This design was run with modified .lib files in place of the original ASAP7 PDK's. Gate delays, capacitances and power were changed (see the excerpt below), so these are not the results of the original ASAP7. The PDK's .lef, .gds and wire RC files are unchanged.

==> config.mk <==
export PLATFORM = asap7
export DESIGN_NAME = apb_timer_slave
export DESIGN_NICKNAME = d
export VERILOG_FILES = /design/src/rtl/apb_timer_slave.sv
export SDC_FILE = /design/constraint.sdc
export NUM_CORES = 1
export LEC_CHECK = 0
export BUFFER_PORTS_ARGS = -buffer_cell BUFx2_ASAP7_75t_R
export CORE_MARGIN = 1
export CORE_UTILIZATION = 26
export CORNER = TC
export DETAILED_ROUTE_END_ITERATION = 8
export PLACE_DENSITY_LB_ADDON = 0.05
export REMOVE_ABC_BUFFERS = 1
export SLEW_MARGIN = 20
export SYNTH_ARGS = -nofsm -noshare
export SYNTH_HDL_FRONTEND = slang
export SYNTH_SLANG_ARGS = --single-unit
export TC_NLDM_LIB_FILES = /design/modified/asap7sc7p5t_AO_RVT_TT_nldm_211120.lib /design/modified/asap7sc7p5t_INVBUF_RVT_TT_nldm_220122.lib /design/modified/asap7sc7p5t_OA_RVT_TT_nldm_211120.lib /design/modified/asap7sc7p5t_SIMPLE_RVT_TT_nldm_211120.lib /design/modified/asap7sc7p5t_SEQ_RVT_TT_nldm_220123.lib
==> constraint.sdc <==
# times in ps, capacitances in fF
create_clock -name PCLK -period 256 [get_ports PCLK]
set_input_delay 25.6 -clock PCLK [delete_from_list [all_inputs] [get_ports PCLK]]
set_output_delay 25.6 -clock PCLK [all_outputs]
set_load 0.5 [all_outputs]
==> src/rtl/apb_timer_slave.sv <==
// rtl/apb_timer_slave.sv - APB completer with wait states and a reloading 32-bit down-counter timer.
// Optional macro APB_TIMER_PROT_CHECK_EN: unprivileged writes to mapped offsets get PSLVERR.
module apb_timer_slave #(
  parameter int ADDRWIDTH   = 12,
  parameter int WAIT_STATES = 1
) (
  input  logic                 PCLK,
  input  logic                 PRESETn,
  input  logic                 PSEL,
  input  logic [ADDRWIDTH-1:0] PADDR,
  input  logic                 PENABLE,
  input  logic                 PWRITE,
  input  logic [3:0]           PSTRB,
  input  logic [2:0]           PPROT,
  input  logic [31:0]          PWDATA,
  output logic [31:0]          PRDATA,
  output logic                 PREADY,
  output logic                 PSLVERR,
  input  logic                 EXTIN,
  output logic                 TIMERINT
);

  typedef enum logic {S_IDLE, S_WAIT} state_t;

  localparam logic [1:0] WAIT_INIT = 2'(WAIT_STATES);

  state_t      state, state_nxt;
  logic [1:0]  wait_cnt, wait_cnt_nxt;
  logic        access_done;

  logic [3:0]  ctrl, ctrl_nxt;
  logic [31:0] value, value_nxt;
  logic [31:0] reload, reload_nxt;
  logic        int_status, int_nxt;
  logic        ext_meta, ext_sync, ext_sync_d;

  logic [ADDRWIDTH-3:0] word;
  logic [1:0]  sel;
  logic        mapped, prot_err, wr_commit;
  logic        wr_ctrl, wr_value, wr_reload, int_clr, int_set;
  logic        ext_rise, tick, dec;
  logic [31:0] rd_mux;
  logic        unused_inputs;

  function automatic logic [31:0] byte_merge(input logic [31:0] old_v,
                                             input logic [31:0] new_v,
                                             input logic [3:0]  strb);
    logic [31:0] r;
    r = old_v;
    for (int i = 0; i < 4; i++)
      if (strb[i]) r[8*i +: 8] = new_v[8*i +: 8];
    return r;
  endfunction

  always_ff @(posedge PCLK or negedge PRESETn) begin
    if (!PRESETn) begin
      state    <= S_IDLE;
      wait_cnt <= '0;
    end else begin
      state    <= state_nxt;
      wait_cnt <= wait_cnt_nxt;
    end
  end

  // PREADY is held low only while an access phase still owes wait cycles.
  always_comb begin
    state_nxt    = state;
    wait_cnt_nxt = wait_cnt;
    PREADY       = 1'b1;
    access_done  = 1'b0;
    case (state)
      S_IDLE: begin
        if (PSEL && !PENABLE) begin
          state_nxt    = S_WAIT;
          wait_cnt_nxt = WAIT_INIT;
        end
      end
      S_WAIT: begin
        if (!PSEL) begin
          state_nxt = S_IDLE;
        end else if (PENABLE) begin
          if (wait_cnt != 2'd0) begin
            PREADY       = 1'b0;
            wait_cnt_nxt = wait_cnt - 2'd1;
          end else begin
            access_done = 1'b1;
            state_nxt   = S_IDLE;
          end
        end
      end
      default: state_nxt = S_IDLE;
    endcase
  end

  assign word   = PADDR[ADDRWIDTH-1:2];
  assign sel    = word[1:0];
  assign mapped = (word[ADDRWIDTH-3:2] == '0);

`ifdef APB_TIMER_PROT_CHECK_EN
  assign prot_err = PWRITE & ~PPROT[0] & mapped;
`else
  assign prot_err = 1'b0;
`endif

  assign unused_inputs = ^{PPROT, PADDR[1:0]};

  assign PSLVERR   = access_done & (~mapped | prot_err);
  assign wr_commit = access_done & PWRITE & ~PSLVERR;
  assign wr_ctrl   = wr_commit & (sel == 2'd0) & PSTRB[0];
  assign wr_value  = wr_commit & (sel == 2'd1) & (|PSTRB);
  assign wr_reload = wr_commit & (sel == 2'd2) & (|PSTRB);
  assign int_clr   = wr_commit & (sel == 2'd3) & PSTRB[0] & PWDATA[0];

  always_comb begin
    rd_mux = '0;
    if (mapped) begin
      case (sel)
        2'd0:    rd_mux = {28'd0, ctrl};
        2'd1:    rd_mux = value;
        2'd2:    rd_mux = reload;
        default: rd_mux = {31'd0, int_status};
      endcase
    end
  end

  assign PRDATA = (access_done && !PWRITE && !PSLVERR) ? rd_mux : 32'd0;

  assign ext_rise = ext_sync & ~ext_sync_d;
  assign tick     = ctrl[2] ? ext_rise : 1'b1;
  assign dec      = ctrl[0] & (~ctrl[1] | ext_sync) & tick;
  assign int_set  = dec & (value == 32'd1);

  // A VALUE write overrides a decrement in the same cycle; interrupt set beats clear.
  always_comb begin
    ctrl_nxt   = ctrl;
    value_nxt  = value;
    reload_nxt = reload;
    int_nxt    = int_set | (int_status & ~int_clr);
    if (wr_ctrl)
      ctrl_nxt = PWDATA[3:0];
    if (wr_reload)
      reload_nxt = byte_merge(reload, PWDATA, PSTRB);
    if (wr_value)
      value_nxt = byte_merge(value, PWDATA, PSTRB);
    else if (dec)
      value_nxt = (value <= 32'd1) ? reload : value - 32'd1;
  end

  always_ff @(posedge PCLK or negedge PRESETn) begin
    if (!PRESETn) begin
      ctrl       <= '0;
      value      <= '0;
      reload     <= '0;
      int_status <= 1'b0;
      TIMERINT   <= 1'b0;
      ext_meta   <= 1'b0;
      ext_sync   <= 1'b0;
      ext_sync_d <= 1'b0;
    end else begin
      ctrl       <= ctrl_nxt;
      value      <= value_nxt;
      reload     <= reload_nxt;
      int_status <= int_nxt;
      TIMERINT   <= int_nxt & ctrl_nxt[3];
      ext_meta   <= EXTIN;
      ext_sync   <= ext_meta;
      ext_sync_d <= ext_sync;
    end
  end

endmodule

==> asap7_excerpts/config.mk <==
# Some lines of asap7/config.mk
# A value set with ?= is a default, which the design's own settings replace.
export DONT_USE_CELLS          = *x1p*_ASAP7* *xp*_ASAP7*
export DONT_USE_CELLS          += SDF* ICG*
export PLACE_DENSITY ?= 0.60
export MIN_ROUTING_LAYER       ?= M2
export MIN_CLK_ROUTING_LAYER   ?= M4
export MAX_ROUTING_LAYER       ?= M7
==> asap7_excerpts/tech.lef <==
# Some lines of asap7/lef/asap7_tech_1x_201209.lef
LAYER M1
  TYPE ROUTING ;
  DIRECTION VERTICAL ;
  PITCH 0.036 ;
  WIDTH 0.018 ;
END M1
LAYER M2
  TYPE ROUTING ;
  DIRECTION HORIZONTAL ;
  WIDTH 0.018 ;
  PITCH 0.045 0.036 ;
END M2
LAYER M3
  TYPE ROUTING ;
  DIRECTION VERTICAL ;
  PITCH 0.036 ;
  WIDTH 0.018 ;
END M3
LAYER M4
  TYPE ROUTING ;
  DIRECTION HORIZONTAL ;
  PITCH 0.048 ;
  WIDTH 0.024 ;
END M4
LAYER M5
  TYPE ROUTING ;
  DIRECTION VERTICAL ;
  PITCH 0.048 ;
  WIDTH 0.024 ;
END M5
LAYER M6
  TYPE ROUTING ;
  DIRECTION HORIZONTAL ;
  PITCH 0.064 ;
  WIDTH 0.032 ;
END M6
LAYER M7
  TYPE ROUTING ;
  DIRECTION VERTICAL ;
  PITCH 0.064 ;
  WIDTH 0.032 ;
  TYPE ROUTING ;
  DIRECTION VERTICAL ;
END M7
# Some lines of asap7/lef/asap7sc7p5t_28_R_1x_220121a.lef
SITE asap7sc7p5t
  CLASS CORE ;
  SIZE 0.054 BY 0.270 ;
END asap7sc7p5t
==> asap7_excerpts/setRC.tcl <==
# Some lines of asap7/setRC.tcl
# Resistance in kohm and capacitance in fF, per um of wire. Final timing uses extracted values instead.
set_layer_rc -layer M2 -resistance 4.62311E-02 -capacitance 1.84542E-01
set_layer_rc -layer M3 -resistance 3.63251E-02 -capacitance 1.53955E-01
set_layer_rc -layer M4 -resistance 2.03083E-02 -capacitance 1.89434E-01
set_layer_rc -layer M5 -resistance 1.93005E-02 -capacitance 1.71593E-01
set_layer_rc -layer M6 -resistance 1.18619E-02 -capacitance 1.76146E-01
set_layer_rc -layer M7 -resistance 1.25311E-02 -capacitance 1.47030E-01
set_wire_rc -signal -resistance 3.23151E-02 -capacitance 1.73323E-01
set_wire_rc -clock -resistance 5.13971E-02 -capacitance 1.44549E-01
==> asap7_excerpts/modified/cells.lib <==
/* modified .lib: these are not the original PDK's values */
/* Excerpt of the modified library that the flow read. It holds, for a selection of cell families,
   the type with the most instances after synthesis (run 1). Some cells of the worst setup path
   after layout (run 1) are included. Some of that path's arcs have their delay table, with only the
   index points near the path's slews and loads. Further tables are examples, with their first few
   index points only. Units and nominal conditions, the same in each file, are given once.
   Everything else is left out. */
/* /design/modified/asap7sc7p5t_AO_RVT_TT_nldm_211120.lib (modified) */
library (asap7sc7p5t_AO_RVT_TT_nldm_211120) {
  delay_model : table_lookup;
  capacitive_load_unit (1,ff);
  leakage_power_unit : "1pW";
  time_unit : "1ps";
  voltage_unit : "1V";
  nom_voltage : 0.7;
  lu_table_template (delay_template_7x7_x1) {
    variable_1 : input_net_transition;
    variable_2 : total_output_net_capacitance;
  }
  cell (AO21x1_ASAP7_75t_R) {
    area : 0.08748;
    leakage_power () {
      value : 144.386;
    }
    pin (Y) {
      direction : output;
      function : "(A1 * A2) + (B)";
      timing () {
        related_pin : "A1";
        timing_sense : positive_unate;
        timing_type : combinational;
        cell_rise (delay_template_7x7_x1) {
          index_1 ("5, 10");
          index_2 ("0.72, 1.44");
          values ( \
            "9.59224, 11.475", \
            "10.2296, 12.1114" \
          );
        }
      }
    }
    pin (A1) {
      direction : input;
      capacitance : 0.628308;
    }
    pin (A2) {
      direction : input;
      capacitance : 0.644123;
    }
    pin (B) {
      direction : input;
      capacitance : 0.644933;
    }
  }
}
/* /design/modified/asap7sc7p5t_INVBUF_RVT_TT_nldm_220122.lib (modified) */
library (asap7sc7p5t_INVBUF_RVT_TT_nldm_211120) {
  lu_table_template (delay_template_7x7_x1) {
    variable_1 : input_net_transition;
    variable_2 : total_output_net_capacitance;
  }
  cell (BUFx2_ASAP7_75t_R) {
    area : 0.0729;
    leakage_power () {
      value : 169.168;
    }
    pin (Y) {
      direction : output;
      function : "A";
    }
    pin (A) {
      direction : input;
      capacitance : 0.544965;
    }
  }
  cell (BUFx3_ASAP7_75t_R) {
    area : 0.08748;
    pin (Y) {
      direction : output;
      function : "A";
      timing () {
        related_pin : "A";
        timing_sense : positive_unate;
        timing_type : combinational;
        cell_rise (delay_template_7x7_x1) {
          index_1 ("10, 20");
          index_2 ("1.44, 2.88");
          values ( \
            "17.2791, 19.6981", \
            "20.6033, 22.9983" \
          );
        }
      }
    }
    pin (A) {
      direction : input;
      capacitance : 0.642182;
    }
  }
  cell (BUFx6f_ASAP7_75t_R) {
    area : 0.1458;
    pin (Y) {
      direction : output;
      function : "A";
      timing () {
        related_pin : "A";
        timing_sense : positive_unate;
        timing_type : combinational;
        cell_fall (delay_template_7x7_x1) {
          index_1 ("10, 20, 40");
          index_2 ("5.76, 11.52, 23.04");
          values ( \
            "20.1356, 23.9406, 30.7294", \
            "23.7137, 27.5192, 34.2917", \
            "29.8983, 33.836, 40.6641" \
          );
        }
      }
    }
    pin (A) {
      direction : input;
      capacitance : 1.22693;
    }
  }
  cell (INVx1_ASAP7_75t_R) {
    area : 0.04374;
    leakage_power () {
      value : 81.8541;
    }
    pin (Y) {
      direction : output;
      function : "!A";
    }
    pin (A) {
      direction : input;
      capacitance : 0.570334;
    }
  }
  cell (INVx2_ASAP7_75t_R) {
    area : 0.05832;
    pin (Y) {
      direction : output;
      function : "!A";
      timing () {
        related_pin : "A";
        timing_sense : negative_unate;
        timing_type : combinational;
        cell_fall (delay_template_7x7_x1) {
          index_1 ("20, 40");
          index_2 ("1.44, 2.88");
          values ( \
            "6.33276, 8.56508", \
            "8.31587, 11.4013" \
          );
        }
      }
    }
    pin (A) {
      direction : input;
      capacitance : 1.09739;
    }
  }
}
/* /design/modified/asap7sc7p5t_OA_RVT_TT_nldm_211120.lib (modified) */
library (asap7sc7p5t_OA_RVT_TT_nldm_211120) {
  lu_table_template (delay_template_7x7_x1) {
    variable_1 : input_net_transition;
    variable_2 : total_output_net_capacitance;
  }
  power_lut_template (power_template_7x7_x1) {
    variable_1 : input_transition_time;
    variable_2 : total_output_net_capacitance;
  }
  cell (OA21x2_ASAP7_75t_R) {
    area : 0.10206;
    leakage_power () {
      value : 357.422;
    }
    pin (Y) {
      direction : output;
      function : "(A1 * B) + (A2 * B)";
      timing () {
        related_pin : "A1";
        timing_sense : positive_unate;
        timing_type : combinational;
        cell_rise (delay_template_7x7_x1) {
          index_1 ("5, 10, 20");
          index_2 ("1.44, 2.88, 5.76");
          values ( \
            "13.6727, 16.0633, 20.2125", \
            "14.6585, 17.0475, 21.1916", \
            "16.8043, 19.157, 23.3084" \
          );
        }
      }
      internal_power () {
        related_pin : "B";
        when : "(!A1 * A2)";
        rise_power (power_template_7x7_x1) {
          index_1 ("5, 10, 20");
          index_2 ("1.44, 2.88");
          values ( \
            "0.0943976, 0.0989593", \
            "0.0923852, 0.0968094", \
            "0.0901109, 0.0921591" \
          );
        }
      }
    }
    pin (A1) {
      direction : input;
      capacitance : 0.571325;
    }
    pin (A2) {
      direction : input;
      capacitance : 0.602438;
    }
    pin (B) {
      direction : input;
      capacitance : 0.589834;
    }
  }
}
/* /design/modified/asap7sc7p5t_SIMPLE_RVT_TT_nldm_211120.lib (modified) */
library (asap7sc7p5t_SIMPLE_RVT_TT_nldm_211120) {
  lu_table_template (delay_template_7x7_x1) {
    variable_1 : input_net_transition;
    variable_2 : total_output_net_capacitance;
  }
  power_lut_template (power_template_7x7_x1) {
    variable_1 : input_transition_time;
    variable_2 : total_output_net_capacitance;
  }
  cell (AND4x1_ASAP7_75t_R) {
    area : 0.10206;
    leakage_power () {
      value : 174.122;
    }
    pin (Y) {
      direction : output;
      function : "(A * B * C * D)";
      timing () {
        related_pin : "A";
        timing_sense : positive_unate;
        timing_type : combinational;
        cell_rise (delay_template_7x7_x1) {
          index_1 ("5, 10, 20");
          index_2 ("0.72, 1.44, 2.88");
          values ( \
            "24.3029, 28.1095, 34.5511", \
            "25.3445, 29.1837, 35.5778", \
            "27.7559, 31.5585, 37.9782" \
          );
        }
      }
    }
    pin (A) {
      direction : input;
      capacitance : 0.576781;
    }
    pin (B) {
      direction : input;
      capacitance : 0.535945;
    }
    pin (C) {
      direction : input;
      capacitance : 0.532825;
    }
    pin (D) {
      direction : input;
      capacitance : 0.550746;
    }
  }
  cell (NAND2x1_ASAP7_75t_R) {
    area : 0.08748;
    leakage_power () {
      value : 134.116;
    }
    pin (Y) {
      direction : output;
      function : "(!A) + (!B)";
      timing () {
        related_pin : "A";
        timing_sense : negative_unate;
        timing_type : combinational;
        cell_rise (delay_template_7x7_x1) {
          index_1 ("5, 10, 20");
          index_2 ("0.72, 1.44");
          values ( \
            "6.22626, 8.00478", \
            "7.2555, 9.0924", \
            "9.45042, 11.2527" \
          );
        }
      }
      internal_power () {
        related_pin : "B";
        rise_power (power_template_7x7_x1) {
          index_1 ("5, 10, 20");
          index_2 ("0.72, 1.44, 2.88");
          values ( \
            "0.104703, 0.108868, 0.112242", \
            "0.100584, 0.103847, 0.107622", \
            "0.0965093, 0.0989923, 0.102753" \
          );
        }
      }
    }
    pin (A) {
      direction : input;
      capacitance : 1.0793;
    }
    pin (B) {
      direction : input;
      capacitance : 1.07946;
    }
  }
  cell (NOR2x1_ASAP7_75t_R) {
    area : 0.08748;
    leakage_power () {
      value : 103.399;
    }
    pin (Y) {
      direction : output;
      function : "(!A * !B)";
      timing () {
        related_pin : "A";
        timing_sense : negative_unate;
        timing_type : combinational;
        cell_rise (delay_template_7x7_x1) {
          index_1 ("20, 40");
          index_2 ("0.72, 1.44");
          values ( \
            "11.4555, 14.1921", \
            "14.2241, 17.5205" \
          );
        }
      }
    }
    pin (A) {
      direction : input;
      capacitance : 1.01137;
    }
    pin (B) {
      direction : input;
      capacitance : 1.02735;
    }
  }
  cell (OR3x2_ASAP7_75t_R) {
    area : 0.10206;
    pin (Y) {
      direction : output;
      function : "(A) + (B) + (C)";
      timing () {
        related_pin : "C";
        timing_sense : positive_unate;
        timing_type : combinational;
        cell_fall (delay_template_7x7_x1) {
          index_1 ("10, 20, 40");
          index_2 ("5.76, 11.52, 23.04");
          values ( \
            "38.473, 47.5497, 63.754", \
            "40.1619, 49.2304, 65.4395", \
            "43.3313, 52.3518, 68.5656" \
          );
        }
      }
    }
    pin (A) {
      direction : input;
      capacitance : 0.621033;
    }
    pin (B) {
      direction : input;
      capacitance : 0.578668;
    }
    pin (C) {
      direction : input;
      capacitance : 0.609494;
    }
  }
  cell (OR4x1_ASAP7_75t_R) {
    area : 0.10206;
    leakage_power () {
      value : 118.14;
    }
    pin (Y) {
      direction : output;
      function : "(A) + (B) + (C) + (D)";
    }
    pin (A) {
      direction : input;
      capacitance : 0.625984;
    }
    pin (B) {
      direction : input;
      capacitance : 0.579448;
    }
    pin (C) {
      direction : input;
      capacitance : 0.575166;
    }
    pin (D) {
      direction : input;
      capacitance : 0.595594;
    }
  }
  cell (OR5x1_ASAP7_75t_R) {
    area : 0.11664;
    pin (Y) {
      direction : output;
      function : "(A) + (B) + (C) + (D) + (E)";
      timing () {
        related_pin : "C";
        timing_sense : positive_unate;
        timing_type : combinational;
        cell_fall (delay_template_7x7_x1) {
          index_1 ("5, 10, 20");
          index_2 ("1.44, 2.88");
          values ( \
            "39.0116, 44.9558", \
            "39.8966, 45.8582", \
            "41.573, 47.5409" \
          );
        }
      }
    }
    pin (A) {
      direction : input;
      capacitance : 0.542494;
    }
    pin (B) {
      direction : input;
      capacitance : 0.49315;
    }
    pin (C) {
      direction : input;
      capacitance : 0.491406;
    }
    pin (D) {
      direction : input;
      capacitance : 0.492068;
    }
    pin (E) {
      direction : input;
      capacitance : 0.531241;
    }
  }
  cell (TIEHIx1_ASAP7_75t_R) {
    area : 0.04374;
    leakage_power () {
      value : 1.75367;
    }
    pin (H) {
      direction : output;
      function : "1";
    }
  }
  cell (XNOR2x2_ASAP7_75t_R) {
    area : 0.16038;
    leakage_power () {
      value : 281.479;
    }
    pin (Y) {
      direction : output;
      function : "(A * B) + (!A * !B)";
      timing () {
        related_pin : "A";
        timing_sense : positive_unate;
        timing_type : combinational;
        when : "B";
        cell_rise (delay_template_7x7_x1) {
          index_1 ("5, 10, 20");
          index_2 ("1.44, 2.88");
          values ( \
            "20.5566, 24.0258", \
            "21.6404, 25.1092", \
            "23.7508, 27.2081" \
          );
        }
      }
    }
    pin (A) {
      direction : input;
      capacitance : 1.17691;
    }
    pin (B) {
      direction : input;
      capacitance : 1.13782;
    }
  }
}
/* /design/modified/asap7sc7p5t_SEQ_RVT_TT_nldm_220123.lib (modified) */
library (asap7sc7p5t_SEQ_RVT_TT_nldm_220123) {
  lu_table_template (delay_template_7x7) {
    variable_1 : input_net_transition;
    variable_2 : total_output_net_capacitance;
  }
  power_lut_template (passive_power_template_7x1) {
    variable_1 : input_transition_time;
  }
  cell (DFFASRHQNx1_ASAP7_75t_R) {
    area : 0.37908;
    leakage_power () {
      value : 461.688;
    }
    pin (QN) {
      direction : output;
      function : "IQN";
      timing () {
        related_pin : "CLK";
        timing_sense : non_unate;
        timing_type : rising_edge;
        cell_rise (delay_template_7x7) {
          index_1 ("20, 40");
          index_2 ("1.44, 2.88");
          values ( \
            "47.4076, 53.9723", \
            "51.6913, 58.2644" \
          );
        }
      }
    }
    pin (CLK) {
      direction : input;
      capacitance : 0.518447;
      internal_power () {
        when : "(!D * !RESETN * !SETN * !QN)";
        rise_power (passive_power_template_7x1) {
          index_1 ("5, 10, 20");
          values ( \
            "0.18691, 0.184876, 0.18146" \
          );
        }
      }
    }
    pin (D) {
      direction : input;
      capacitance : 0.62908;
    }
    pin (RESETN) {
      direction : input;
      capacitance : 0.828565;
    }
    pin (SETN) {
      direction : input;
      capacitance : 1.20898;
    }
    ff (IQN,IQNN) {
      clear : "!SETN";
      clocked_on : "CLK";
      next_state : "!D";
      preset : "!RESETN";
    }
  }
}
Results with the modified .lib:
Use of the excerpt's cells after synthesis (run 1)
{"cell_type": "DFFASRHQNx1", "count": 76, "total_area_um2": 28.810}
{"cell_type": "NAND2x1", "count": 54, "total_area_um2": 4.724}
{"cell_type": "OA21x2", "count": 45, "total_area_um2": 4.593}
{"cell_type": "NOR2x1", "count": 42, "total_area_um2": 3.674}
{"cell_type": "AO21x1", "count": 39, "total_area_um2": 3.412}
{"cell_type": "INVx1", "count": 36, "total_area_um2": 1.575}
{"cell_type": "AND4x1", "count": 30, "total_area_um2": 3.062}
{"cell_type": "BUFx2", "count": 24, "total_area_um2": 1.750}
{"cell_type": "XNOR2x2", "count": 15, "total_area_um2": 2.406}
{"cell_type": "BUFx6f", "count": 13, "total_area_um2": 1.895}
{"cell_type": "OR4x1", "count": 8, "total_area_um2": 0.816}
{"cell_type": "BUFx3", "count": 7, "total_area_um2": 0.612}
{"cell_type": "INVx2", "count": 2, "total_area_um2": 0.117}
{"cell_type": "OR5x1", "count": 1, "total_area_um2": 0.117}
{"cell_type": "TIEHIx1", "count": 1, "total_area_um2": 0.044}
{"cell_type": "types not in the excerpt (23)", "count": 192, "total_area_um2": 24.276}
{"cell_type": "all cells", "count": 585, "total_area_um2": 81.881}

Slew, load and delay along the final worst setup path (run 1)
With extracted wires. A load is pins plus wire; the timer also models wire resistance, so a delay can differ from the table's value at that load.
{"block": "layout_path_start", "kind": "register to output", "launch_clk_at_ps": 69.9}
{"cell_type": "DFFASRHQNx1", "pins": "CLK -> QN", "edges": "rise -> rise", "wire_delay_in_ps": 0.0, "input_slew_ps": 30.7, "output_load_fF": 1.88, "cell_delay_ps": 51.7}
{"cell_type": "INVx2", "pins": "A -> Y", "edges": "rise -> fall", "wire_delay_in_ps": 0.2, "input_slew_ps": 23.7, "output_load_fF": 1.44, "cell_delay_ps": 6.6}
{"cell_type": "OR5x1", "pins": "C -> Y", "edges": "fall -> fall", "wire_delay_in_ps": 0.1, "input_slew_ps": 7.1, "output_load_fF": 2.14, "cell_delay_ps": 42.2}
{"cell_type": "OR3x2", "pins": "C -> Y", "edges": "fall -> fall", "wire_delay_in_ps": 0.2, "input_slew_ps": 22.3, "output_load_fF": 8.01, "cell_delay_ps": 43.5}
{"cell_type": "BUFx6f", "pins": "A -> Y", "edges": "fall -> fall", "wire_delay_in_ps": 1.0, "input_slew_ps": 32.1, "output_load_fF": 14.00, "cell_delay_ps": 29.6}
{"cell_type": "NOR2x1", "pins": "A -> Y", "edges": "fall -> rise", "wire_delay_in_ps": 6.7, "input_slew_ps": 31.6, "output_load_fF": 0.73, "cell_delay_ps": 13.1}
{"cell_type": "BUFx3", "pins": "A -> Y", "edges": "rise -> rise", "wire_delay_in_ps": 0.0, "input_slew_ps": 12.0, "output_load_fF": 0.83, "cell_delay_ps": 16.9}
{"block": "layout_path_end", "t_arrival_ps": 281.9, "required_ps": 230.4, "path_slack_ps": -51.5}

Results with the modified .lib:
==> results.ini, run 1 <==
[global_routing]
track_usage=0.0782
grt_pass1_vias=6831
grt_pass1_wl_um=3760
grt_max_degree=38
grt-ovfl-total=0

[drt]
wl_per_cell_um=2.39
drcViolationCount=0
first_iter_violations=138
via_per_inst=6.82
drt-total-wl_um=2490
num_vias=7090
antenna_left=0
first_pass_iters=4

[sta]
fmax_ghz=3.25
drv_slew=0
finalSetupViolCount=59
worst_pin_slew_ps=120
grt_setup_unrepaired=true
hold_viol=0
finClkSkew_ps=6.32
slew-limit-headroom=0.624
period_needed_ps=307
fin_crit_sh=1.20
setup_slack_ps=-51.5

[floorplan]
rows=65
die_w_um=19.7
ios=92
dieArea_sq_um=390
coreArea_sq_um=311
start_util=0.263
die_h_um=19.7

[critical_path]
crit_family=simple AND/OR/NAND/NOR gates
startpoint_type=register
worstSetupPathType=reg2out
critPathCaptureType=output port
critPathArrivalTime_ps=282
crit_chain=INVx2, OR5x1, OR3x2, BUFx6f, NOR2x1, BUFx3
max_stage_delay_ps=52
path_buf_inv=3
cpMaxStageDelayCell=DFFASRHQNx1
required_ps=230
cp_max_fo=8

[cts]
clk_latency_ps=70
cts-htree-levels=3
clock_path_buffers=2
clkTransAtPathRegs_ps=31
root_buffer=BUFx4
cts.sinks=76
cts-buffers-inserted=9
cts_tree=done

[placed_design]
dp_slack_ps=-7.52
gp_congestion=0.555
dp_hpwl_um=1790
portBuffers=86

[final_layout]
nNetsFinal=962
diodes=0
area_growth_pct=35.5
drive_gt1_frac=0.510
fillers=1580

[logic_synthesis]
ys_types=38
synth_area_sq_um=81.9
synth-async-reset-ratio=1.00
ys_warn_count=1
seq_area_frac_synth=0.352
syn_inst=585
ys_ff_latch=76
synth_ff_type=DFFASRHQNx1
synth_area_per_cell_sq_um=0.140

[outcome]
status=finished, violations left
violations=setup timing

[pwr]
p_leak_nw=171
peakVddDrop_mv=1.71
p_per_area_mw_per_mm2=4580
p_total_uw=508

[min_path]
hp-class=in2reg

[job]
max_cap_viol_count=0

-- kinds of logic after synthesis --
group | after synthesis | share of synthesized area
xor gates and xnor gates | 19 | 0.0374
DFF | 76 | 0.352
other | 1 | 0.000534
and+or+nand+nor | 201 | 0.245
buffers and inverters | 83 | 0.0741
AOI/OAI and AO/OA | 205 | 0.291
-- cells in the final DEF, fill, tap and decap left out, types with 26 or more instances in the layout --
master,n
OA21x2,45
BUFx3,97
NOR2x1,39
OA22x2,29
BUFx2,155
DFFASRHQNx1,76
TIEHIx1,76
AO21x1,38
INVx1,35
AND4x1,26
NAND2x1,50
-- worst reg2reg max path, stage by stage, from the launching register on --
cell,delay (ps)
DFFASRHQNx1,52
BUFx3,25
INVx2,7
AND4x1,36
AND5x1,70
NAND2x1,22
BUFx6f,26
NAND2x1,10
OA21x2,14
-- where the power goes --
group / internal, mW / total (mW) / switching (mW) / leakage [nW]
clock: 0.0761 / 0.224 / 0.148 / 2.33
sequential: 0.188 / 0.189 / 0.000919 / 22.9
combinational: 0.0400 / 0.0949 / 0.0548 / 145
total: 0.305 / 0.508 / 0.204 / 171
-- metal layers --
layer	track usage	share of wire	wire [um]	vias to the layer above
M7	0	0	0	-
M6	0	0	0	0
M5	0.0152	0.019	47	0
M4	0.0205	0.056	139	50
M3	0.149	0.46	1150	273
M2	0.197	0.46	1160	4082
M1	-	-	-	2685
-- repair_timing --
action / in CTS / in global routing
gates resized for setup: 35 / 12
gates cloned: 1 / 0
setup buffers: 10 / 1
hold endpoints to repair: 92 / 0
pin swaps: 17 / 16
setup endpoints to repair: 60 / 88
hold buffers: 79 / 0
-- cell type report --
cell class              count  area (sq um)  share of cell area
tie cells                  76          3.32              0.0300
repair buffers            279          23.9               0.216
multi-input cells         425          47.9               0.432
inverters                  38          1.71              0.0154
well taps                 130          3.79              0.0342
flip-flops and latches     76          28.8               0.260
clock inverters             5         0.379             0.00342
clock buffers              11          1.15              0.0104
-- worst paths after layout --
kind	from	depth (start not counted)	slack (ps)	endpoint
setup reg to reg	state$_DFF_PN0_	8	-20	reload[26]$_DFFE_PN0P_
min in group asynchronous	PRESETn	4	12	reload[5]$_DFFE_PN0P_
hold / removal	PWDATA[15]	5	6	value[15]$_DFFE_PN0P_
hold reg to reg	ext_meta$_DFF_PN0_	1	34	ext_sync$_DFF_PN0_
setup / recovery	wait_cnt[1]$_DFFE_PN0P_	6	-51	PRDATA[12]
max in group asynchronous	PRESETn	4	187	value[25]$_DFFE_PN0P_
-- Yosys cell counts (7+ instances only) --
cell type	n	area, sq um
BUFx3	7	0.612
XNOR2x2	15	2.41
INVx1	36	1.57
OA21x2	45	4.59
AND2x2	15	1.31
OAI22x1	17	2.48
NOR2x1	42	3.67
OA211x2	24	2.80
AND3x1	22	1.92
AO21x1	39	3.41
AOI21x1	13	1.52
NAND2x1	54	4.72
BUFx6f	13	1.90
OR4x1	8	0.816
AO22x1	8	1.05
AND4x1	30	3.06
OAI21x1	21	2.45
OA22x2	29	4.23
BUFx2	24	1.75
DFFASRHQNx1	76	28.8
-- metrics by stage --
step                 util  hold slack, ps  instances  instance area [sq um]  TNS [ps]
CTS                 0.355            3.17       1040                    110     -1743
finish              0.357            5.51       1040                    111     -1796
floorplan               -            9.31        615                   80.8     -1814
global route        0.357            1.98       1040                    111     -2333
global placement    0.324            33.8        934                    101     -76.3
detailed placement  0.324            33.6        934                    101      -111
-- registers in the layout, indices dropped and copies added (netlist names) --
signal / cells
value: 32
reload: 32
ext_sync_d: 1
state: 1
ctrl: 4
wait_cnt: 2
ext_sync: 1
TIMERINT: 1
ext_meta: 1
int_status: 1
No activity file was read; power rests on OpenSTA's default activity.
==> run 2: changes to the inputs <==
--- a/config.mk
+++ b/config.mk
@@ -7,11 +7,10 @@
 export LEC_CHECK = 0
 export BUFFER_PORTS_ARGS = -buffer_cell BUFx2_ASAP7_75t_R
 export CORE_MARGIN = 1
-export CORE_UTILIZATION = 26
+export CORE_UTILIZATION = 55
 export CORNER = TC
 export DETAILED_ROUTE_END_ITERATION = 8
 export PLACE_DENSITY_LB_ADDON = 0.05
-export REMOVE_ABC_BUFFERS = 1
 export SLEW_MARGIN = 20
 export SYNTH_ARGS = -nofsm -noshare
 export SYNTH_HDL_FRONTEND = slang
==> constraint.sdc (replaced) <==
# times in ps, capacitances in fF
create_clock -name PCLK -period 370 [get_ports PCLK]
set_input_delay 37 -clock PCLK [delete_from_list [all_inputs] [get_ports PCLK]]
set_output_delay 37 -clock PCLK [all_outputs]
set_load 0.5 [all_outputs]
Results with the modified .lib:
==> results.ini, run 2 (synthesized netlist as in run 1, its figures left out) <==
[outcome]
status=complete, no violations

[final_layout]
mostFrequentLayoutCell=BUFx2
fin_util=0.664
drive_gt1_frac=0.403
diodes=0
nNetsFinal=829
layout_common_cells=BUFx2 (134), DFFASRHQNx1 (76), TIEHIx1 (76)
area_growth_pct=17.1
fillers=831
largestRegisters=reload x32, value x32, ctrl x4

[cts]
root_buffer=BUFx4
clk_latency_ps=67
cts-htree-levels=3
cts.sinks=76
cts-buffers-inserted=9
clock_path_buffers=2
cts_tree=done
clkTransAtPathRegs_ps=28

[floorplan]
dieArea_sq_um=202
start_util=0.567
die_w_um=14.2
ios=92
die_h_um=14.2
coreArea_sq_um=144
rows=44

[drt]
drcViolationCount=0
wl_per_cell_um=2.18
via_per_inst=7.57
antenna_left=0
drt-total-wl_um=1890
num_vias=6545
first_pass_iters=4
first_iter_violations=165

[critical_path]
r2r-end=value[1]$_DFFE_PN0P_
critPathCaptureType=output port
cpMaxStageDelayCell=DFFASRHQNx1
critPathArrivalTime_ps=313
startpoint=wait_cnt[0]$_DFFE_PN0P_
required_ps=333
worstSetupPathType=reg2out
max_stage_delay_ps=62
crit_path_end=PRDATA[3]
crit_chain=INVx1, OR5x1, OR3x1, BUFx6f, INVx1, OA211x2, AND2x2, BUFx2
cp_max_fo=29
r2r_setup_slack_ps=40
reg2reg_depth=7
path_common_cell=INVx1
rr_startpoint=value[25]$_DFFE_PN0P_
startpoint_type=register

[sta]
finClkSkew_ps=4.74
period_needed_ps=350
hold_viol=0
drv_slew=0
grt_setup_unrepaired=false
finalSetupViolCount=0
fin_tns_setup_ps=0
fin_crit_sh=0.946
fmax_ghz=2.86
worst_pin_slew_ps=159
slew-limit-headroom=0.502

[global_routing]
track_usage=0.116
grt_pass1_vias=5964
grt_pass1_wl_um=2940
grt_max_degree=77
grt-ovfl-total=0

[pwr]
peakVddDrop_mv=1.54
p_leak_nw=135
p_per_area_mw_per_mm2=3440

[placed_design]
portBuffers=86
dp_hpwl_um=1290
gp_congestion=0.565

[min_path]
min_from=PWDATA[24]
hp-class=in2reg

[job]
max_cap_viol_count=0

## run 2: worst min-delay path by stage
| stage | to | slack (ps) | cells past startpoint |
|---|---|---|---|
| after floorplan | TIMERINT$_DFF_PN0_ | 21 | 0 |
| after global placement | ext_sync$_DFF_PN0_ | 35 | 1 |
| after detailed placement | ext_sync$_DFF_PN0_ | 35 | 1 |
| after CTS | reload[16]$_DFFE_PN0P_ | 0.1 | 3 |
| after global routing | value[13]$_DFFE_PN0P_ | 0.2 | 4 |
| final | reload[24]$_DFFE_PN0P_ | 4 | 3 |
## run 2: critical path: cells and delay by family (launching register included)
| family | cells | cell delay [ps] |
|---|---|---|
| and+or+nand+nor | 3 | 84 |
| buffers and inverters | 4 | 78 |
| AOI/OAI and AO/OA | 1 | 20 |
| DFF | 1 | 62 |
## run 2: power by group
group          internal [mW]  total, mW  switching [mW]
Sequential             0.131      0.132         0.00137
Clock                 0.0508      0.147          0.0966
Combinational         0.0181     0.0507          0.0324
Total                  0.199      0.330           0.130
## run 2: layout make-up
type	count	area, sq um	area share
Clock inverter	4	0.365	0.00380
Clock buffer	12	1.14	0.0119
Sequential cell	76	28.8	0.300
Inverter	38	1.69	0.0176
Tie cell	76	3.32	0.0347
Tap cell	88	2.57	0.0268
Timing Repair Buffer	146	11.0	0.115
Multi-Input combinational cell	425	47.0	0.490
## run 2: layer usage
layer	wire length, um	GRT usage	part of all wire
M7	0	0	0
M6	0	0	0
M5	57	0.0345	0.030
M4	197	0.0281	0.10
M3	942	0.235	0.50
M2	691	0.266	0.37
## run 2: per-stage QoR
step           hold WS, ps  power [mW]  instance area, sq um  std cells  setup slack [ps]
5_1_grt              0.205       0.341                  95.9        865              4.66
2_1_floorplan         20.7       0.159                  85.2        660              99.9
3_3_place_gp          34.8       0.179                  90.8        800              50.4
3_5_place_dp          34.8       0.179                  90.8        800              48.7
6_report              3.85       0.330                  95.9        865              20.0
4_1_cts             0.0983       0.330                  95.3        857              7.40
## run 2: timing repair
action / in CTS / in global routing
resized for setup: 0 / 0
setup buffers: 0 / 4
hold buffers: 41 / 4
hold endpoints to repair: 67 / 5
setup endpoints to repair: 0 / 3
==> run 3: changes to the inputs <==
--- a/config.mk
+++ b/config.mk
@@ -5,8 +5,8 @@
 export SDC_FILE = /design/constraint.sdc
 export NUM_CORES = 1
 export LEC_CHECK = 0
-export BUFFER_PORTS_ARGS = -buffer_cell BUFx2_ASAP7_75t_R
-export CORE_MARGIN = 1
+export BUFFER_PORTS_ARGS = -buffer_cell BUFx4_ASAP7_75t_R
+export CORE_MARGIN = 3
 export CORE_UTILIZATION = 55
 export CORNER = TC
 export DETAILED_ROUTE_END_ITERATION = 8
Results with the modified .lib:
==> results.ini, run 3 (synthesized netlist as in run 1, its figures left out) <==
[critical_path]
required_ps=333
worstSetupPathType=reg2out
critPathArrivalTime_ps=316
cp_max_fo=16
critPathCaptureType=output port
startpoint_type=register

[floorplan]
rows=44
die_h_um=18.2
ios=92
start_util=0.567
dieArea_sq_um=331
die_w_um=18.2
coreArea_sq_um=144

[global_routing]
track_usage=0.0750
grt_pass1_wl_um=3170
grt-ovfl-total=0
grt_max_degree=77
grt_pass1_vias=6013

[cts]
cts_tree=done
cts.sinks=76
clkTransAtPathRegs_ps=27
clk_latency_ps=67
post-cts-setup-buffers=0
cts-htree-levels=3
cts_resized=0
root_buffer=BUFx4
cts-buffers-inserted=9
clock_path_buffers=2

[placed_design]
portBuffers=86
gp_congestion=0.566
dp_slack_ps=54.8
place_area_sq_um=93.3
dp_hpwl_um=1510

[sta]
drv_slew=0
setup_slack_ps=16.8
finalSetupViolCount=0
fin_tns_setup_ps=0
period_needed_ps=353
fin_crit_sh=0.955
grt_setup_unrepaired=false
worst_pin_slew_ps=227
finClkSkew_ps=4.95
whs_ps=4.51
hold_viol=0
fmax_ghz=2.83
slew-limit-headroom=0.291

[outcome]
status=complete, no violations

[drt]
first_iter_violations=137
drt-m2-wl_um=656
via_per_inst=7.62
drcViolationCount=0
wl_m3_um=1030
drt-total-wl_um=2060
wl_per_cell_um=2.42
route.m4.wl_um=282
antenna_left=0
first_pass_iters=4
num_vias=6496

[final_layout]
diodes=0
final_area_sq_um=97.5
nNetsFinal=818
mostFrequentLayoutCell=BUFx4
largestRegisters=reload x32, value x32, ctrl x4
area_growth_pct=19.1
layout_common_cells=BUFx4 (95), DFFASRHQNx1 (76), TIEHIx1 (76)
drive_gt1_frac=0.393
fin_util=0.676

[job]
max_cap_viol_count=0

[pwr]
p_clk_frac=0.441
p_sw_uw=129
p_leak_nw=141
combPwrFrac=0.163
p_per_area_mw_per_mm2=3410
peakVddDrop_mv=1.39
swShare=0.389
pwr-share-seq=0.397
internal_power_uw=203

[min_path]
hp-class=in2reg

run 3: power by group through the flow:
stage | Sequential, mW | Clock [mW] | Combinational (mW)
floorplan | 0.136 | 0 | 0.0230
global route | 0.132 | 0.155 | 0.0569
finish | 0.132 | 0.147 | 0.0541
detailed placement | 0.136 | 0 | 0.0474
CTS | 0.132 | 0.147 | 0.0535
global placement | 0.136 | 0 | 0.0469
run 3: worst max-delay path, stage by stage (launching register included):
cell and delay, ps:
DFFASRHQNx1 72, INVx2 10, OR5x1 43, OR3x1 32
BUFx3 37, NOR2x1 17, BUFx4 25
run 3: area by class of cell:
cell class              count  area [sq um]
clock buffers              11          1.11
repair buffers            135          12.7
well taps                  88          2.57
tie cells                  76          3.32
inverters                  38          1.69
multi-input cells         425          47.0
flip-flops and latches     76          28.8
clock inverters             4         0.365
fillers                   807          46.8
run 3: routing by layer:
layer / track usage / up-vias
M2: 0.149 / 3588
M3: 0.154 / 443
M4: 0.0359 / 66
M1: - / 2397
M6: 0 / 0
M5: 0.0258 / 2
M7: 0 / -
run 3: stage by stage:
| step | instances | total power, mW |
|---|---|---|
| 3_5_place_dp | 800 | 0.184 |
| 2_1_floorplan | 660 | 0.159 |
| 4_1_cts | 851 | 0.333 |
| 3_3_place_gp | 800 | 0.183 |
| 5_1_grt | 853 | 0.344 |
| 6_report | 853 | 0.333 |
run 3: repair_timing:
action | CTS | global route
hold buffers | 36 | 2
setup endpoints to repair | 0 | 0
endpoints found under the hold margin | 58 | 2
run 3: path summary, 6_finish.rpt:
kind	slack, ps	to	from	depth (start not counted)
hold / removal	5	reload[16]$_DFFE_PN0P_	PSTRB[2]	3
setup / recovery	17	PRDATA[21]	wait_cnt[1]$_DFFE_PN0P_	6
min in group asynchronous	10	reload[28]$_DFFE_PN0P_	PRESETn	1
setup reg to reg	41	value[1]$_DFFE_PN0P_	value[25]$_DFFE_PN0P_	7
hold reg to reg	34	ext_sync$_DFF_PN0_	ext_meta$_DFF_PN0_	1
max in group asynchronous	299	reload[3]$_DFFE_PN0P_	PRESETn	1
